## src/rtl/seq_alu.sv

```systemverilog
// seq_alu: registered WIDTH-bit ALU with iterative multiply/divide behind a START/BUSY/DONE handshake.
// Latency: single-cycle ops DONE one edge after accept; MUL/DIVU (nonzero divisor) DONE WIDTH+1 edges after accept.
// Backpressure: START is ignored while BUSY=1; operands are latched on accept, so later input changes have no effect.
// Ports:
//   CLK, RESET (sync, active-high), START, SELECT[3:0], DATA1/DATA2[WIDTH-1:0]  -- inputs
//   RESULT/RESULT_HI[WIDTH-1:0], ZERO, CARRY, DIV0, ILLEGAL, BUSY, DONE        -- registered outputs
module seq_alu #(
  parameter int WIDTH = 8
) (
  input  logic             CLK,
  input  logic             RESET,
  input  logic             START,
  input  logic [3:0]       SELECT,
  input  logic [WIDTH-1:0] DATA1,
  input  logic [WIDTH-1:0] DATA2,
  output logic [WIDTH-1:0] RESULT,
  output logic [WIDTH-1:0] RESULT_HI,
  output logic             ZERO,
  output logic             CARRY,
  output logic             DIV0,
  output logic             ILLEGAL,
  output logic             BUSY,
  output logic             DONE
);

  localparam int SHAMT_W = $clog2(WIDTH);

  localparam logic [3:0] OP_FWD  = 4'h0;
  localparam logic [3:0] OP_ADD  = 4'h1;
  localparam logic [3:0] OP_AND  = 4'h2;
  localparam logic [3:0] OP_OR   = 4'h3;
  localparam logic [3:0] OP_MUL  = 4'h4;
  localparam logic [3:0] OP_LSH  = 4'h5;
  localparam logic [3:0] OP_ASR  = 4'h6;
  localparam logic [3:0] OP_ROR  = 4'h7;
  localparam logic [3:0] OP_SUB  = 4'h8;
  localparam logic [3:0] OP_XOR  = 4'h9;
  localparam logic [3:0] OP_DIVU = 4'hA;

  typedef enum logic [1:0] {S_IDLE, S_MUL, S_DIV, S_FIN} state_t;

  state_t             state;
  logic [3:0]         op_sel;
  logic [WIDTH-1:0]   op_a;
  logic [WIDTH-1:0]   op_b;
  logic [SHAMT_W-1:0] cnt;
  // Shared iteration registers: MUL keeps {partial high, multiplier/low}, DIV keeps {remainder, quotient}.
  logic [WIDTH-1:0]   acc_hi;
  logic [WIDTH-1:0]   acc_lo;

  logic [SHAMT_W-1:0] shamt;
  logic [WIDTH:0]     add_sum;
  logic [WIDTH:0]     sub_diff;
  logic [WIDTH-1:0]   asr_res;
  logic [WIDTH-1:0]   rot_res;
  logic [WIDTH:0]     mul_sum;
  logic [WIDTH:0]     div_shift;
  logic [WIDTH:0]     div_trial;
  logic               div_ge;

  logic [WIDTH-1:0]   fin_lo;
  logic [WIDTH-1:0]   fin_hi;
  logic               fin_carry;
  logic               fin_div0;
  logic               fin_ill;

  assign shamt    = op_b[SHAMT_W-1:0];
  assign add_sum  = {1'b0, op_a} + {1'b0, op_b};
  assign sub_diff = {1'b0, op_a} - {1'b0, op_b};
  assign asr_res  = $signed(op_a) >>> shamt;

  // One shift-add step: add the multiplicand when the current multiplier LSB is set,
  // then shift the whole {acc_hi, acc_lo} pair right, carry entering at the top.
  assign mul_sum = {1'b0, acc_hi} + (acc_lo[0] ? {1'b0, op_a} : '0);

  // One restoring-division step: bring the next dividend bit into the remainder and
  // subtract the divisor; no borrow means the trial fits and the quotient bit is 1.
  assign div_shift = {acc_hi, acc_lo[WIDTH-1]};
  assign div_trial = div_shift - {1'b0, op_b};
  assign div_ge    = ~div_trial[WIDTH];

  always_comb begin
    rot_res = '0;
    for (int i = 0; i < WIDTH; i++) begin
      rot_res[i] = op_a[(i + int'(shamt)) % WIDTH];
    end
  end

  // Final result selection from the latched operands (or accumulators for MUL/DIV).
  always_comb begin
    fin_lo    = '0;
    fin_hi    = '0;
    fin_carry = 1'b0;
    fin_div0  = 1'b0;
    fin_ill   = 1'b0;
    case (op_sel)
      OP_FWD: fin_lo = op_b;
      OP_ADD: begin
        fin_lo    = add_sum[WIDTH-1:0];
        fin_carry = add_sum[WIDTH];
      end
      OP_AND: fin_lo = op_a & op_b;
      OP_OR:  fin_lo = op_a | op_b;
      OP_MUL: begin
        fin_lo = acc_lo;
        fin_hi = acc_hi;
      end
      OP_LSH: fin_lo = op_b[WIDTH-1] ? (op_a << shamt) : (op_a >> shamt);
      OP_ASR: fin_lo = asr_res;
      OP_ROR: fin_lo = rot_res;
      OP_SUB: begin
        fin_lo    = sub_diff[WIDTH-1:0];
        fin_carry = ~sub_diff[WIDTH];
      end
      OP_XOR: fin_lo = op_a ^ op_b;
      OP_DIVU: begin
        if (op_b == '0) begin
          fin_lo   = '1;
          fin_hi   = op_a;
          fin_div0 = 1'b1;
        end else begin
          fin_lo = acc_lo;
          fin_hi = acc_hi;
        end
      end
      default: fin_ill = 1'b1;
    endcase
  end

  always_ff @(posedge CLK) begin
    if (RESET) begin
      state     <= S_IDLE;
      op_sel    <= '0;
      op_a      <= '0;
      op_b      <= '0;
      cnt       <= '0;
      acc_hi    <= '0;
      acc_lo    <= '0;
      RESULT    <= '0;
      RESULT_HI <= '0;
      ZERO      <= 1'b0;
      CARRY     <= 1'b0;
      DIV0      <= 1'b0;
      ILLEGAL   <= 1'b0;
      BUSY      <= 1'b0;
      DONE      <= 1'b0;
    end else begin
      DONE <= 1'b0;

      case (state)
        S_IDLE: begin
          if (START) begin
            ZERO    <= 1'b0;
            CARRY   <= 1'b0;
            DIV0    <= 1'b0;
            ILLEGAL <= 1'b0;
          end
        end
        S_MUL: begin
          acc_hi <= mul_sum[WIDTH:1];
          acc_lo <= {mul_sum[0], acc_lo[WIDTH-1:1]};
          if (cnt == '0) begin
            state <= S_FIN;
            BUSY  <= 1'b0;
          end else begin
            cnt <= cnt - 1'b1;
          end
        end
        S_DIV: begin
          acc_hi <= div_ge ? div_trial[WIDTH-1:0] : div_shift[WIDTH-1:0];
          acc_lo <= {acc_lo[WIDTH-2:0], div_ge};
          if (cnt == '0) begin
            state <= S_FIN;
            BUSY  <= 1'b0;
          end else begin
            cnt <= cnt - 1'b1;
          end
        end
        S_FIN: begin
          RESULT    <= fin_lo;
          RESULT_HI <= fin_hi;
          ZERO      <= (fin_lo == '0);
          CARRY     <= fin_carry;
          DIV0      <= fin_div0;
          ILLEGAL   <= fin_ill;
          DONE      <= 1'b1;
          state     <= S_IDLE;
        end
        default: state <= S_IDLE;
      endcase

      // Accept in IDLE or FIN; in FIN this overrides the return to IDLE (back-to-back issue).
      if (START && (state == S_IDLE || state == S_FIN)) begin
        op_sel <= SELECT;
        op_a   <= DATA1;
        op_b   <= DATA2;
        cnt    <= {SHAMT_W{1'b1}};
        if (SELECT == OP_MUL) begin
          state  <= S_MUL;
          BUSY   <= 1'b1;
          acc_hi <= '0;
          acc_lo <= DATA2;
        end else if (SELECT == OP_DIVU && DATA2 != '0) begin
          state  <= S_DIV;
          BUSY   <= 1'b1;
          acc_hi <= '0;
          acc_lo <= DATA1;
        end else begin
          state <= S_FIN;
        end
      end
    end
  end

endmodule

```

## config.mk

```make
export PLATFORM = asap7
export DESIGN_NAME = seq_alu
export DESIGN_NICKNAME = d
export VERILOG_FILES = /design/src/rtl/seq_alu.sv
export SDC_FILE = /design/constraint.sdc
export NUM_CORES = 1
export LEC_CHECK = 0
export BUFFER_PORTS_ARGS = -buffer_cell BUFx2_ASAP7_75t_R
export CAP_MARGIN = 5
export CELL_PAD_IN_SITES_DETAIL_PLACEMENT = 0
export CELL_PAD_IN_SITES_GLOBAL_PLACEMENT = 2
export CORE_UTILIZATION = 44
export CORNER = BC
export CTS_BUF_LIST = BUFx8_ASAP7_75t_R
export CTS_CLUSTER_SIZE = 12
export DETAILED_ROUTE_END_ITERATION = 10
export PLACE_DENSITY = 0.91
export SLEW_MARGIN = 20
export SYNTH_ARGS = -nofsm -noshare
export SYNTH_HDL_FRONTEND = slang
export SYNTH_SLANG_ARGS = --single-unit
```

## constraint.sdc

```tcl
# times in ps, capacitances in fF
create_clock -name CLK -period 760 [get_ports CLK]
set_input_delay 152 -clock CLK [delete_from_list [all_inputs] [get_ports CLK]]
set_output_delay 152 -clock CLK [all_outputs]
set_load 2 [all_outputs]
```

==> results by group, run 1 <==
Timing
  • RSZ-0062 raised after global routing: false
  • Fin crit period: 489 ps
  • Final hold viol count: 0
  • Max Slew Vio Count: 0
  • Final period util: 64.3%
  • Setup violators final: 0
  • Setup WS post-layout: between 200 and 300 ps
  • Least-Margin Pin Slew: 223 ps
  • Worst-case clock skew: 3.10 ps
  • Setup_tns: 0 ps
  • Fmax: 2050 MHz
  • Worst slew margin: 30.2%

Synthesis
  • Largest family of logic cells by synthesized area: compound AO/OA/AOI/OAI gates
  • Post-synthesis adder-cell area fraction: 5.08%
  • Xor/xnor share of the synthesized area: under 10%
  • Mapped Area: slightly above 90 um2
  • Flops & latches, synth: 63
  • Most frequent cells after synthesis: INVx1 (71), NAND2x1 (65), OA211x2 (65)
  • Simple-gate share of the synthesized area: 24.8%
  • Synth top area cells: DFFHQNx1 (20%), OA211x2 (8.1%), NAND2x1 (6.1%)
  • Register area share after synthesis: 19.7%
  • Count leader, synth: INVx1
  • Ys Warns: 1
  • Synth Flop Type: DFFHQNx1
  • Syn Inst Count: 795
  • Yosys cell types: between 40 and 50
  • Asr flop ratio synth: 0%
  • Syn nets: 829
  • Dominant cell type by area after synthesis: DFFHQNx1
  • Post-synthesis compound-gate area fraction: 34.1%
  • Post-Syn Area per Cell: 0.117 um2
  • Yosys top cell area share: 19.7%

Routing
  • Wirelength, routed: 2.40 mm
  • Number of detailed-route iterations in the first pass: 4
  • Vias: 7510
  • Post-route antenna net violation count: 0
  • Vias per Instance: 8.50
  • DR WL/cell: 2.71 um
  • DRC Markers: 0
  • Detailed Route Iter0 Violations: 234

Placement
  • Dpl hpwl: 1.73 mm
  • PortBufs: 44
  • Worst slack at placement: roughly 280 ps
  • Gpl congestion: 0.616

Floorplanning
  • Site Rows: 53
  • Die extent in x: 16.6 um
  • Die H: 16.6 um
  • Core area: 208 um2
  • I/O pin total: 45
  • Initial Util: 44.9%
  • Die area: 274 um2

Critical path
  • Critical Path Max Stage Delay: 111 ps
  • CP required: 794 ps
  • R2R Path Start: op_b[1]
  • WS Path Type: flip-flop to flip-flop
  • Most used cell, CP: FAx1
  • R2R Path End: ZERO
  • CP Max Fanout: 33
  • CP endpoint kind: flip-flop
  • Slack of the worst reg-to-reg path: roughly 270 ps
  • Critical Path, Cell by Cell: INVx2, FAx1, INVx1, FAx1, INVx1, FAx1, MAJx2, MAJx2, XNOR2x2, OR2x2, AND5x1, OA211x2, AND4x1, AO21x2
  • CP startpoint kind: flip-flop
  • Critical-path top delay cell: DFFHQNx1
  • R2R depth: 14
  • CP Data Arrival Time: about 520 ps

Finish
  • Share of layout cells above drive strength 1: 38.4%
  • Nets: 807
  • Layout Utilization: 45.8%
  • Antenna Cells: 0
  • Area grow syn2layout: 1.92%
  • Fill cells: 1070

Clock tree
  • Clock transition at path regs: ~13 ps
  • Setup repair bufs after CTS: 0
  • Clk buf depth: 2
  • Worst skew pair latency: 42 ps
  • TritonCTS Sinks: 63
  • CTS tree: done
  • Root Buffer: BUFx8
  • Cts hold-fix bufs: 0
  • Post_cts resized: 0
  • Cts bufs inserted: 9
  • H-tree depth: 3

Hold path
  • Hold path start: ILLEGAL
  • Hold EP: ILLEGAL
  • Hold Crit Depth: 1
  • Min-delay worst type: flip-flop to flip-flop

GRT
  • Global route overflow: 0
  • Vias in the first global route: 6655
  • First-pass GRT wire length: between 3 and 4 mm
  • Largest net degree at the start of global routing: 45
  • Gr usage total: 10.2%

Run
  • # Max-Cap Violations: 0

Power
  • Power density cells: 7980 nW/um2
  • Worst vdd ir: 1.59 mV
  • Leakage: 62.3 nW

Run status
  • Outcome: complete, no violations
## flip-flops by register name, indices dropped and copies added, names as in the netlist, 2 cells and up
register / count
RESULT: 8
RESULT_HI: 8
acc_hi: 8
acc_lo: 8
op_a: 8
op_b: 8
op_sel: 4
cnt: 3
state: 2
## stage by stage
step	instance area [um2]	hold slack (ps)	total power, mW	std cells
2_1_floorplan	93.3	34.0	0.627	795
3_3_place_gp	93.1	35.1	0.644	868
3_5_place_dp	93.1	35.8	0.648	868
4_1_cts	95.1	36.1	0.755	884
5_1_grt	95.1	37.4	0.780	884
6_report	95.1	36.1	0.759	884
## worst max-delay path, delay by kind of cell (launching register included)
family / cells / cell delay, ps
buffers and inverters: 3 / 101
AO/OA/AOI/OAI: 2 / 38
adder cells (fa/ha/maj): 5 / 130
flip-flops: 1 / 111
XOR/XNOR: 1 / 21
AND/OR/NAND/NOR: 3 / 62
## power breakdown
part           switching, mW  internal (mW)
registers             0.0755          0.162
clock network         0.0515         0.0573
logic                  0.194          0.219
total                  0.321          0.438
## how the worst max path moves through the flow
stage / from / to / slack, ps / cells past startpoint
global placement: op_b[1] / ZERO / 287 / 14
floorplan: op_b[1] / ZERO / 402 / 16
detailed placement: op_b[1] / ZERO / 280 / 14
CTS: op_b[1] / ZERO / 284 / 14
finish: op_b[1] / ZERO / 271 / 14
global route: op_b[1] / ZERO / 263 / 14
## layout make-up
type / instances / area (um2) / share of cell area (%)
Sequential cell: 63 / 18.4 / 19.3
Tap cell: 106 / 3.09 / 3.25
Clock inverter: 7 / 0.481 / 0.506
Inverter: 80 / 3.69 / 3.88
Multi-Input combinational cell: 575 / 64.7 / 68.0
Clock buffer: 9 / 1.57 / 1.66
Timing Repair Buffer: 44 / 3.21 / 3.37
## cell families after synthesis
group | Yosys count
buf+inv | 157
compound gates | 267
fa+ha+maj | 30
xor+xnor | 31
simple gates | 247
flops | 63
## metal layers
metal | vias to the layer above | global-route usage (%) | routed length [um]
M2 | 4117 | 25.0 | 931
M4 | 24 | 3.32 | 290
M3 | 584 | 20.1 | 1160
M5 | 0 | 1.22 | 17
M1 | 2785 | - | -
M7 | - | 0 | 0
M6 | 0 | 0 | 0
## cell usage in the layout, fill, tap and decap left out, types with 24 or more instances in the layout
cell type / n
OR3x1: 28
OA21x2: 27
OA211x2: 65
DFFHQNx1: 63
AND3x1: 26
NAND2x1: 65
BUFx2: 44
AND2x2: 40
OR2x2: 24
INVx1: 72
AO21x1: 64
Power figures use the tool's default switching activity.
==> inputs of run 2 (changes only) <==
--- a/config.mk
+++ b/config.mk
@@ -9,12 +9,12 @@
 export CAP_MARGIN = 5
 export CELL_PAD_IN_SITES_DETAIL_PLACEMENT = 0
 export CELL_PAD_IN_SITES_GLOBAL_PLACEMENT = 2
-export CORE_UTILIZATION = 44
+export CORE_UTILIZATION = 41
 export CORNER = BC
 export CTS_BUF_LIST = BUFx8_ASAP7_75t_R
 export CTS_CLUSTER_SIZE = 12
 export DETAILED_ROUTE_END_ITERATION = 10
-export PLACE_DENSITY = 0.91
+export PLACE_DENSITY = 0.86
 export SLEW_MARGIN = 20
 export SYNTH_ARGS = -nofsm -noshare
 export SYNTH_HDL_FRONTEND = slang
==> constraint.sdc (replaced) <==
# times in ps, capacitances in fF
create_clock -name CLK -period 500 [get_ports CLK]
set_input_delay 100 -clock CLK [delete_from_list [all_inputs] [get_ports CLK]]
set_output_delay 100 -clock CLK [all_outputs]
set_load 2 [all_outputs]
==> results by group, run 2 (synthesis gave the netlist of run 1 again) <==
Run status
  • Outcome: complete, no violations

Routing
  • M3 routed WL: 1.15 mm
  • Vias per Instance: 8.45
  • Post-route antenna net violation count: 0
  • Number of detailed-route iterations in the first pass: 4
  • Detailed Route Iter0 Violations: roughly 180
  • Vias: 7587
  • Highest metal used: M5
  • DRC Markers: 0
  • DR WL/cell: around 2.7 um
  • Wirelength, routed: 2.46 mm
  • M4 WL: 296 um
  • M2 Wirelength: 968 um

Clock tree
  • Worst skew pair latency: about 41 ps
  • H-tree depth: 3
  • Cts hold-fix bufs: 0
  • TritonCTS Sinks: between 60 and 70
  • Root Buffer: BUFx8
  • Post_cts resized: 0
  • Clock transition at path regs: about 11 ps
  • Setup repair bufs after CTS: 0
  • Clk buf depth: 2
  • Cts bufs inserted: 9
  • CTS tree: done

Finish
  • Layout Utilization: 43.2%
  • Fill cells: 1165
  • Area grow syn2layout: 3.12%
  • Most common cell after layout, fill and taps aside: INVx1
  • Antenna Cells: 0
  • Share of layout cells above drive strength 1: about two fifths
  • Nets: ~820
  • Most frequent cells in the layout: INVx1 (72), NAND2x1 (65), OA211x2 (65)

Run
  • # Max-Cap Violations: 0

Floorplanning
  • Site Rows: between 50 and 60
  • Die area: 292 um2
  • I/O pin total: 45
  • Initial Util: a little over two fifths
  • Die H: 17.1 um
  • Core area: about 220 um2
  • Die extent in x: 17.1 um

Timing
  • Final hold viol count: 0
  • Worst-case clock skew: 2.38 ps
  • Fmax: 2750 MHz
  • Max Slew Vio Count: 0
  • Setup WS post-layout: 136 ps
  • Least-Margin Pin Slew: approximately 140 ps
  • Setup violators final: 0
  • Final period util: 72.8%
  • Worst slew margin: 56.3%
  • Fin crit period: 364 ps
  • WHS: 35.3 ps
  • Setup_tns: 0 ps
  • RSZ-0062 raised after global routing: false

GRT
  • Vias in the first global route: 6739
  • Largest net degree at the start of global routing: between 40 and 50
  • Global route overflow: 0
  • First-pass GRT wire length: 3.70 mm
  • Gr usage total: 10.2%

Critical path
  • CP delay by family, top: adder cells
  • WS Path Type: flip-flop to flip-flop
  • CP endpoint kind: flip-flop
  • Critical Path, Cell by Cell: NOR2x1, FAx1, INVx1, FAx1, INVx1, FAx1, MAJx2, MAJx2, XNOR2x2, OR2x2, AND5x1, OA211x2, AND4x1, AO21x2
  • CP required: 534 ps
  • CP startpoint kind: flip-flop
  • CP Data Arrival Time: 398 ps
  • Critical Path Max Stage Delay: 65 ps
  • Worst Path Buf+Inv: 2
  • Critical-path top delay cell: DFFHQNx1
  • CP Max Fanout: 11
  • Most used cell, CP: FAx1

Power
  • Leakage: 63.5 nW
  • Power density cells: 12100 nW/um2
  • Post-route total power: 1.16 mW
  • Worst vdd ir: 2.94 mV

Hold path
  • Min-delay worst type: flip-flop to flip-flop

Placement
  • Dpl hpwl: 1.80 mm
  • Gpl congestion: 0.646
  • PortBufs: 44
  • Worst slack at placement: 132 ps
run 2: cell count changes in the layout (fill, tap and decap cells not counted):
cell,change
INVx4,+1
INVx2,-1
INVx3,-1
BUFx3,+10
BUFx8,+1
run 2: final cells by class:
type	instances	area [um2]	share of cell area, %
Tap cell	110	3.21	3.33
Multi-Input combinational cell	575	64.7	67.2
Clock inverter	6	0.437	0.454
Timing Repair Buffer	54	4.08	4.24
Inverter	80	3.69	3.83
Clock buffer	10	1.75	1.82
Sequential cell	63	18.4	19.1
run 2: metal layers:
layer | up-vias | track usage (%)
M7 | - | 0
M6 | 0 | 0
M5 | 0 | 1.89
M4 | 40 | 3.42
M3 | 567 | 19.5
M2 | 4178 | 24.7
M1 | 2802 | -
run 2: per-stage QoR:
stage / cells / cell area (um2)
after global placement: 882 / 94.1
after detailed placement: 882 / 94.1
after CTS: 898 / 96.2
after global routing: 898 / 96.2
final: 898 / 96.2
after floorplan: 795 / 93.3
run 2: worst register-to-register path: stages, from the launching register on:
cell and delay [ps]:
DFFHQNx1 65, NOR2x1 26, FAx1 22, INVx1 14, FAx1 24, INVx1 15
FAx1 27, MAJx2 24, MAJx2 20, XNOR2x2 22, OR2x2 13, AND5x1 28
OA211x2 23, AND4x1 21, AO21x2 15
run 2: worst paths after layout:
kind | startpoint | end | slack (ps) | cells past startpoint
worst max-delay path | op_a[0] | ZERO | 136 | 14
worst min-delay path | ILLEGAL | ILLEGAL | 35 | 1
worst max register to register | op_a[0] | ZERO | 136 | 14
worst min register to register | ILLEGAL | ILLEGAL | 35 | 1
run 2: report_power, final:
group | switching, mW | internal (mW) | total [mW]
Clock | 0.0787 | 0.0956 | 0.174
Sequential | 0.0871 | 0.246 | 0.333
Combinational | 0.326 | 0.330 | 0.656
==> inputs of run 3 (changes only) <==
==> constraint.sdc (replaced) <==
# times in ps, capacitances in fF
create_clock -name CLK -period 370 [get_ports CLK]
set_input_delay 74 -clock CLK [delete_from_list [all_inputs] [get_ports CLK]]
set_output_delay 74 -clock CLK [all_outputs]
set_load 2 [all_outputs]
==> results by group, run 3 (synthesis gave the netlist of run 1 again) <==
Run status
  • Outcome: complete, no violations

Floorplanning
  • Die extent in x: 17.1 um
  • Site Rows: 55
  • I/O pin total: 45
  • Initial Util: 41.9%
  • Die area: 292 um2
  • Core area: 223 um2
  • Die H: 17.1 um

Timing
  • Final period util: between 80% and 90%
  • Max Slew Vio Count: 0
  • Setup WS post-layout: 40.5 ps
  • RSZ-0062 raised after global routing: false
  • Least-Margin Pin Slew: ~110 ps
  • Setup violators final: 0
  • Setup_tns: 0 ps
  • Final hold viol count: 0
  • Fmax: 3030 MHz
  • Worst slew margin: 67.0%
  • Fin crit period: 330 ps
  • Worst-case clock skew: 2.59 ps

GRT
  • Largest net degree at the start of global routing: 44
  • First-pass GRT wire length: between 3 and 4 mm
  • Gr usage total: 10.4%
  • Vias in the first global route: roughly 6800
  • Global route overflow: 0

Clock tree
  • Setup repair bufs after CTS: 0
  • Clock transition at path regs: 11 ps
  • CTS tree: done
  • Worst skew pair latency: just over 40 ps
  • H-tree depth: 3
  • Cts bufs inserted: 9
  • Post_cts resized: 0
  • Clk buf depth: 2
  • Cts hold-fix bufs: 0
  • Root Buffer: BUFx8
  • TritonCTS Sinks: 63

Placement
  • Gpl congestion: 0.625
  • Dpl hpwl: 1.85 mm
  • PortBufs: 44
  • Worst slack at placement: 35.8 ps

Finish
  • Share of layout cells above drive strength 1: ~41%
  • Most frequent cells in the layout: INVx1 (72), NAND2x1 (65), OA211x2 (65)
  • Antenna Cells: 0
  • Nets: 837
  • Most common cell after layout, fill and taps aside: INVx1
  • Area grow syn2layout: 5.06%

Critical path
  • Worst Path Buf+Inv: 3
  • Critical Path, Cell by Cell: BUFx3, OR3x1, FAx1, INVx1, AO22x1, OA21x2, MAJx2, MAJx2, INVx1, FAx1, XNOR2x2, XNOR2x2, OAI22x1, AO32x1
  • Critical-path top delay cell: DFFHQNx1
  • CP startpoint kind: flip-flop
  • Critical Path Max Stage Delay: 39 ps
  • CP Max Fanout: 10
  • WS Path Type: flip-flop to flip-flop
  • CP delay by family, top: adder cells
  • CP endpoint kind: flip-flop
  • CP required: approximately 400 ps
  • CP Data Arrival Time: ~360 ps

Routing
  • Post-route antenna net violation count: 0
  • Detailed Route Iter0 Violations: approximately 280
  • DRC Markers: 0
  • Vias per Instance: between 8 and 9
  • Vias: between 7000 and 8000
  • Wirelength, routed: around 2.5 mm
  • Number of detailed-route iterations in the first pass: 4
  • DR WL/cell: 2.70 um

Hold path
  • Min-delay worst type: flip-flop to flip-flop

Power
  • Power density cells: 16200 nW/um2
  • Leakage: 65.6 nW
  • Worst vdd ir: 3.70 mV

Run
  • # Max-Cap Violations: 0
-- run 3: changes by cell type in the layout (fill, tap and decap cells not counted) --
cell	change
BUFx6f	+1
BUFx3	+19
-- run 3: metal layers --
metal / wire length (um) / vias to the layer above / GRT usage [%]
M7: 0 / - / 0
M5: 31 / 0 / 1.41
M6: 0 / 0 / 0
M1: - / 2842 / -
M3: 1190 / 586 / 20.4
M4: 314 / 36 / 3.79
M2: 942 / 4280 / 24.9
-- run 3: path summary, 6_finish.rpt --
check / from / endpoint / slack, ps / cells after the start
worst max register to register: op_a[0] / acc_hi[6] / 40 / 14
worst min register to register: ILLEGAL / ILLEGAL / 36 / 1
worst min-delay path: ILLEGAL / ILLEGAL / 36 / 1
worst max-delay path: op_a[0] / acc_hi[6] / 40 / 14
-- run 3: power breakdown --
| part | internal, mW | total (mW) | switching, mW | leakage [nW] |
|---|---|---|---|---|
| sequential | 0.332 | 0.408 | 0.0754 | 10.2 |
| combinational | 0.461 | 0.950 | 0.489 | 53.6 |
| clock | 0.129 | 0.235 | 0.106 | 1.82 |
| total | 0.922 | 1.59 | 0.670 | 65.6 |
-- run 3: worst register-to-register path, delay by kind of cell (launching register included) --
kind,cells,stage delay [ps]
buffers and inverters,3,46
AND/OR/NAND/NOR,1,30
adder cells (fa/ha/maj),4,85
XOR/XNOR,2,50
AO/OA/AOI/OAI,4,72
flip-flops,1,39
-- run 3: metrics by stage --
stage / instances / total power [mW] / hold slack, ps / utilization (%) / instance area [um2]
CTS: 918 / 1.59 / 36.2 / 44.0 / 98.1
detailed placement: 902 / 1.35 / 35.9 / 43.0 / 95.9
floorplan: 795 / 1.29 / 34.0 / - / 93.3
global route: 918 / 1.64 / 38.0 / 44.0 / 98.1
finish: 918 / 1.59 / 36.0 / 44.0 / 98.1
global placement: 902 / 1.35 / 34.9 / 43.0 / 95.9
-- run 3: layout make-up --
cell class / instances / area [um2]
Multi-Input combinational cell: 575 / 64.7
Clock inverter: 6 / 0.437
Sequential cell: 63 / 18.4
Timing Repair Buffer: 74 / 5.89
Fill cell: 1158 / 125
Tap cell: 110 / 3.21
Inverter: 80 / 3.69
Clock buffer: 10 / 1.75
